## config.mk

```make
export PLATFORM = asap7
export DESIGN_NAME = dct_2d_seq
export DESIGN_NICKNAME = d
export VERILOG_FILES = /design/src/rtl/dct_2d_seq.sv
export SDC_FILE = /design/constraint.sdc
export NUM_CORES = 1
export LEC_CHECK = 0
export ABC_CLOCK_PERIOD_IN_PS = 258
export BUFFER_PORTS_ARGS = -buffer_cell BUFx3_ASAP7_75t_R
export CAP_MARGIN = 40
export CORE_ASPECT_RATIO = 1.5
export CORE_MARGIN = 1.5
export CORE_UTILIZATION = 35
export CORNER = TC
export CTS_CLUSTER_SIZE = 8
export DETAILED_ROUTE_END_ITERATION = 6
export PLACE_DENSITY = 0.58
export SKIP_CTS_REPAIR_TIMING = 1
export SLEW_MARGIN = 10
export SYNTH_ARGS = -nofsm -noshare
export SYNTH_HDL_FRONTEND = slang
export SYNTH_SLANG_ARGS = --single-unit
```

## constraint.sdc

```tcl
# times in ps, capacitances in fF
create_clock -name clk -period 258 [get_ports clk]
set_input_delay 38.7 -clock clk [delete_from_list [all_inputs] [get_ports clk]]
set_output_delay 38.7 -clock clk [all_outputs]
set_load 3 [all_outputs]
```

## src/rtl/dct_2d_seq.sv

```systemverilog
// Sequencer for a row/column 2-D DCT: generates the stage advance enables,
// fill/drain bookkeeping and output block framing around two 1-D DCTs and a transpose buffer.
module dct_2d_seq #(
    parameter int N       = 8,
    parameter int DCT_LAT = 48,
    parameter int TRB_LAT = 64,
    parameter int CNT_W   = 8
) (
    input  logic                      clk,
    input  logic                      rst,
    input  logic                      in_valid,
    input  logic                      flush,
    output logic                      in_ready,
    output logic                      ena1,
    output logic                      trb_ena,
    output logic                      ena2,
    output logic                      out_valid,
    output logic                      out_sob,
    output logic [2*$clog2(N)-1:0]    out_idx,
    output logic                      busy,
    output logic [1:0]                state
);

    localparam int L     = 2 * DCT_LAT + TRB_LAT;
    localparam int IDX_W = 2 * $clog2(N);

    localparam logic [CNT_W-1:0] L_C     = CNT_W'(L);
    localparam logic [CNT_W-1:0] LAST_DC = CNT_W'(L - 1);
    localparam logic [CNT_W-1:0] TRB_ON  = CNT_W'(DCT_LAT);
    localparam logic [CNT_W-1:0] ENA2_ON = CNT_W'(DCT_LAT + TRB_LAT);

    typedef enum logic [1:0] {
        IDLE  = 2'd0,
        FILL  = 2'd1,
        RUN   = 2'd2,
        DRAIN = 2'd3
    } state_t;

    state_t                st_q, st_d;
    logic [CNT_W-1:0]      fc_q, fc_d;
    logic [CNT_W-1:0]      dc_q, dc_d;
    logic [IDX_W-1:0]      idx_q, idx_d;
    logic                  advance;

    // NOTE: registers use non-blocking assignments so every flop samples the
    // pre-edge value of its neighbours; blocking here would create order-dependent races.
    always_ff @(posedge clk) begin
        if (rst) begin
            st_q  <= IDLE;
            fc_q  <= '0;
            dc_q  <= '0;
            idx_q <= '0;
        end else begin
            st_q  <= st_d;
            fc_q  <= fc_d;
            dc_q  <= dc_d;
            idx_q <= idx_d;
        end
    end

    // NOTE: every signal written below gets a default first, so no path through
    // the case statement leaves one unassigned and infers a latch.
    always_comb begin
        advance   = (st_q == DRAIN) || in_valid;
        ena1      = advance;
        trb_ena   = advance && (fc_q >= TRB_ON);
        ena2      = advance && (fc_q >= ENA2_ON);
        out_valid = advance && (fc_q == L_C);
        out_sob   = out_valid && (idx_q == '0);

        st_d  = st_q;
        fc_d  = fc_q;
        dc_d  = dc_q;
        idx_d = idx_q;

        if (advance && (fc_q != L_C)) fc_d = fc_q + CNT_W'(1);
        // N*N is a power of two, so the index wraps to 0 by plain overflow.
        if (out_valid) idx_d = idx_q + IDX_W'(1);

        unique case (st_q)
            IDLE: begin
                if (in_valid) st_d = FILL;
            end
            FILL: begin
                if (flush)                          st_d = DRAIN;
                else if (advance && fc_q == L_C)    st_d = RUN;
            end
            RUN: begin
                if (flush) st_d = DRAIN;
            end
            DRAIN: begin
                if (dc_q == LAST_DC) begin
                    st_d  = IDLE;
                    fc_d  = '0;
                    dc_d  = '0;
                    idx_d = '0;
                end else begin
                    dc_d = dc_q + CNT_W'(1);
                end
            end
            default: st_d = IDLE;
        endcase
    end

    assign in_ready = (st_q != DRAIN);
    assign busy     = (st_q != IDLE);
    assign out_idx  = idx_q;
    assign state    = st_q;

endmodule

```

==> results.yml, run 1 <==
yosys:
  yosysMostFrequentCell: "DFFHQNx1"
  syn_inst: 151
  netlist_top_cells_count: "24 x DFFHQNx1, 21 x INVx1, 13 x AND3x1, 10 x OR4x1"
  yosys-top-cells-area: "DFFHQNx1 35%, AND3x1 5.7%, OR4x1 5.1%, AO31x2 4.7%, OA211x2 4.7%"
  syn_area_sq_um: 19.8
  yosys_warnings: 1
  synth_top_cell_by_area: "DFFHQNx1"
  synth_nets: 155
  synth_top_area_share_pct: 35.3
  synth-seq-area-share_pct: 35.3
  synthFlopType: "DFFHQNx1"
  syn_avg_cell_area_sq_um: 0.131
  ys_ff_latch: 24
  synth.distinct_cells: 29
  ys_async_sr_fraction_pct: 0
layout:
  n_antenna_cell: 0
  layout.nets: 197
  final_cells: 258
  drive_gt1_share_pct: 45.8
  final_util_pct: 47.1
  fill_cells: 294
  multi_input_area_sq_um: 11.2
  final-seq-area_sq_um: 7.00
  area_delta_synth_final_pct: 29.1
setup_path:
  crit_family: "simple AND/OR/NAND/NOR gates"
  crit_start: "state[1]$_SDFFE_PP0P_"
  worst_path_largest_cell_delay_ps: 70
  cp_data_required_time_ps: 219
  path_cells: "NOR2x2 -> INVx5 -> AND2x4 -> INVx5 -> AND3x4 -> AND4x2 -> BUFx6f"
  reg2reg_from: "state[1]$_SDFFE_PP0P_"
  startpoint_type: "register"
  crit_slowest_cell: "DFFHQNx1"
  critPathKind: "register to output port"
  path_max_fanout: 2
  cp-end-kind: "output port"
  critPathArrivalTime_ps: 255
  worstPathBufferInverterCount: 3
  critPathMostFrequentCell: "INVx5"
floorplanning:
  die_h_um: 12.2
  fp-row-count: 33
  dieWidth_um: 9.15
  ios: 19
  design.core.area_sq_um: 54.4
  die_area_sq_um: 112
  start_util_pct: 36.5
global_route:
  grtUsageTotal_pct: 4.37
  grt_pass1_vias: 1444
  grt-ovfl-total: 0
  grt_max_degree: 16
  grt_pass1_wl_um: 650
sta:
  finalCritPeriodShare_pct: 114
  finalMaxSlewViolations: 0
  setup_viol: 5
  hold_ws_ps: 4.95
  worst_clock_skew_ps: 4.85
  rsz0062_at_grt: "yes"
  layout_setup_ws_ps: -35.5
  slew_headroom_pct: 75.7
  worst_pin_slew_ps: 77.7
  final-hold-violation-count: 0
  min_period_ps: 294
  fmax_ghz: 3.41
routing:
  routed_wl_um: 416
  wl_per_cell_um: 1.61
  drc_errors: 0
  drt_first_pass_iters: 2
  ant_nets: 0
  num_vias: 1504
  wl_m2_um: 141
  drt_iter0_markers: 24
  route.m3.wl_um: 240
  via_per_inst: 5.83
  m4_wirelength_um: 26
place:
  dp_hpwl_um: 326
  dp_cells: 246
  port-buffer-count: 18
  dp_slack_ps: 9.83
  place_congestion: 0.513
cts:
  cts.path.max_buffers: 2
  path_clk_slew_ps: 43
  clkSinkCount: 24
  cts_tree: "built"
  insertion_delay_ps: 51
  h-tree-depth: 1
  clockRootBuffer: "BUFx2"
  cts_buffers: 3
hold_path:
  hold_class: "primary input to register"
  min-delay-start: "rst"
status:
  violations: "negative setup slack"
  status: "complete, but fails checks"
pwr:
  power_leakage_nw: 26.1
  ir_drop_uv: 2350
  power.density_nw_per_um2: 9660
run:
  maxCapViolCount: 0
[report_power, final]
part / switching (mW) / leakage [nW] / total, mW / internal (mW)
clock network: 0.0356 / 0.281 / 0.0494 / 0.0138
registers: 0.00496 / 5.28 / 0.122 / 0.117
logic: 0.0373 / 20.5 / 0.0759 / 0.0386
total: 0.0778 / 26.1 / 0.247 / 0.170
[registers in the layout, indices dropped and copies added (netlist names)]
name     flops
out_idx      6
state        2
dc_q         8
fc_q         8
[cell type report]
cell class / count / area share [%]
Multi-Input combinational cell: 98 / 43.8
Sequential cell: 24 / 27.3
Timing Repair Buffer: 43 / 15.9
Tap cell: 66 / 7.51
Inverter: 23 / 4.38
Clock buffer: 3 / 0.854
Clock inverter: 1 / 0.285
[logic make-up (layout without fill, tap and decap cells)]
kind of cell	count (synthesis)	after routing	synth area share (%)
DFF	24	24	35.3
and+or+nand+nor	56	56	27.6
AOI/OAI and AO/OA	35	36	22.6
xor gates and xnor gates	6	6	4.85
buffers and inverters	30	70	9.70
[routing by layer]
metal	GRT usage (%)	part of all wire, %
M5	1.04	1.7
M2	7.66	34
M3	10.6	58
M6	0	0
M7	0	0
M4	1.57	6.3
[worst paths after layout]
| check | endpoint | slack (ps) | cells past startpoint |
|---|---|---|---|
| worst max-delay path | out_sob | -36 | 7 |
| worst min-delay path | state[0]$_SDFFE_PP0P_ | 5 | 3 |
| worst max register to register | dc_q[7]$_SDFFE_PP0P_ | 7 | 7 |
| worst min register to register | dc_q[4]$_SDFFE_PP0P_ | 67 | 2 |
[per-stage QoR]
step	TNS (ps)	power [mW]	area [sq um]
2_1_floorplan	-19.3	0.182	19.8
3_3_place_gp	0	0.198	24.1
3_5_place_dp	0	0.198	24.1
4_1_cts	-102	0.243	24.4
5_1_grt	-147	0.254	25.6
6_report	-107	0.247	25.6
[layout by cell type (no fill, tap or decap), types with 4 or more instances in the layout]
cell type | Yosys | routed
OR4x1 | 10 | 10
AND4x1 | 4 | 4
INVx1 | 21 | 21
AO31x2 | 4 | 4
AND2x2 | 5 | 5
OR3x1 | 5 | 5
OA21x2 | 5 | 6
BUFx2 | 3 | 4
NAND2x1 | 5 | 5
OR5x1 | 4 | 4
BUFx3 | 0 | 36
BUFx6f | 4 | 5
DFFHQNx1 | 24 | 24
OAI21x1 | 8 | 8
AND3x1 | 13 | 12
OA211x2 | 8 | 8
AO21x1 | 5 | 4
[worst register-to-register path, stage delays in order (launching register included)]
cell and delay, ps:
DFFHQNx1 70, NOR2x2 22, INVx5 9, BUFx3 17, BUFx4f 23, OR4x1 46, XOR2x2 37, AND2x2 19
Power figures use the tool's default switching activity.
==> run 2, diff against run 1 <==
CORE_ASPECT_RATIO = 0.6   (was 1.5)
CTS_BUF_LIST = BUFx2_ASAP7_75t_R   (was not set)
==> run 2 against run 1 <==
  * The run still ends with negative setup slack unresolved
  * Setup slack got worse by 4.8 ps
  * Hold slack improved by 0.098 ps
  * Sequential power barely moved
  * Largest cell class unchanged
==> results.yml, run 2 (synthesis results as in run 1) <==
hold_path:
  min-delay-start: "rst"
  hold_depth: 3
  hold_class: "primary input to register"
  whs_endpoint: "state[0]$_SDFFE_PP0P_"
setup_path:
  path_max_fanout: 4
  cp-end-kind: "output port"
  cp_data_required_time_ps: 219
  reg2regPathDepth: 6
  r2r-end: "dc_q[4]$_SDFFE_PP0P_"
  rrSetupSlack_ps: 2
  critPathArrivalTime_ps: 260
  critPathKind: "register to output port"
  startpoint_type: "register"
  reg2reg_from: "state[1]$_SDFFE_PP0P_"
sta:
  slew_headroom_pct: 75.3
  setup_viol: 4
  setup_tns_ps: -81.1
  finalCritPeriodShare_pct: 116
  worst_clock_skew_ps: 5.52
  fmax_ghz: 3.35
  final-hold-violation-count: 0
  finalMaxSlewViolations: 0
  layout_setup_ws_ps: -40.3
  worst_pin_slew_ps: 79.1
  rsz0062_at_grt: "yes"
  min_period_ps: 298
place:
  dp_slack_ps: 10.4
  place_congestion: 0.531
  placed_cell_area_sq_um: 23.3
  port-buffer-count: 18
  dp_hpwl_um: 298
layout:
  final_util_pct: 44.2
  layout.nets: 193
  n_antenna_cell: 0
  final_area_sq_um: 24.2
  area_delta_synth_final_pct: 22.0
  final_common_cell: "BUFx3"
  final_cell_mix: "37 x BUFx3, 24 x DFFHQNx1, 21 x INVx1"
  drive_gt1_share_pct: 43.6
routing:
  drt_iter0_markers: 23
  m4_wirelength_um: 34
  via_per_inst: 6.62
  ant_nets: 0
  wl_per_cell_um: 1.67
  wl_m2_um: 168
  drc_errors: 0
  route.m3.wl_um: 168
  drt_first_pass_iters: 3
  num_vias: 1522
  routed_wl_um: 384
global_route:
  grt_pass1_vias: 1323
  grtUsageTotal_pct: 4.10
  grt_pass1_wl_um: 608
  grt-ovfl-total: 0
  grt_max_degree: 16
pwr:
  power_uw: 244
  power.density_nw_per_um2: 10100
  ir_drop_uv: 2890
  power_leakage_nw: 24.5
status:
  violations: "negative setup slack"
  status: "complete, but fails checks"
cts:
  h-tree-depth: 1
  path_clk_slew_ps: 42
  insertion_delay_ps: 50
  cts_buffers: 3
  cts_tree: "built"
  clkSinkCount: 24
  clockRootBuffer: "BUFx2"
  cts.path.max_buffers: 2
floorplanning:
  fp-row-count: 21
  dieWidth_um: 12.7
  die_area_sq_um: 112
  design.core.area_sq_um: 54.8
  ios: 19
  die_h_um: 8.83
  start_util_pct: 36.2
run:
  maxCapViolCount: 0
## run 2: cell types whose count changed in the layout (fill, tap and decap cells not counted)
cell    previous run  this run
AO21x1             4         5
AO21x2             1         0
BUFx3             36        37
BUFx4f             1         0
BUFx6f             5         1
INVx2              0         1
INVx3              1         0
NOR2x1             1         2
NOR2x2             2         1
## run 2: worst max-delay path by stage
stage	to	depth (start not counted)	slack, ps	start
final	out_sob	7	-40	state[0]$_SDFFE_PP0P_
after floorplan	out_sob	8	-19	state[1]$_SDFFE_PP0P_
after CTS	out_sob	7	-53	state[1]$_SDFFE_PP0P_
after detailed placement	out_idx[5]$_SDFF_PP0_	6	10	state[0]$_SDFFE_PP0P_
after global placement	fc_q[2]$_SDFF_PP0_	4	12	dc_q[4]$_SDFFE_PP0P_
after global routing	out_sob	7	-49	state[0]$_SDFFE_PP0P_
## run 2: area by class of cell
type	instances	area, sq um
sequential	24	7.00
tap	42	1.22
inverter	23	1.12
clock inverter	1	0.0583
fill	266	30.6
clock buffer	3	0.219
multi-input combinational	98	11.1
timing repair buffer	39	3.46
## run 2: power by group
part,leakage [nW],total [mW],switching [mW],internal (mW)
Clock,0.256,0.0466,0.0335,0.0132
Combinational,19.0,0.0749,0.0375,0.0374
Sequential,5.28,0.122,0.00492,0.117
Total,24.5,0.244,0.0759,0.168
## run 2: per-stage QoR
stage          hold WS (ps)  cells
3_3_place_gp           51.4    221
6_report               5.04    230
2_1_floorplan          34.4    151
3_5_place_dp           52.2    221
4_1_cts               -10.8    225
5_1_grt                4.15    230
## run 2: metal layers
metal  global-route usage [%]  vias to the layer above  part of all wire, %
M1                          -                      611                    -
M2                       10.2                      812                   44
M3                       7.00                       85                   44
M4                       1.47                       14                  8.9
M5                       1.38                        0                  3.1
M6                          0                        0                    0
M7                          0                        -                    0
## run 2: critical path, stage by stage (launching register included)
cell,delay [ps]
DFFHQNx1,69
NOR2x2,21
INVx5,9
AND2x4,20
INVx5,9
AND3x4,26
AND4x2,34
BUFx6f,19
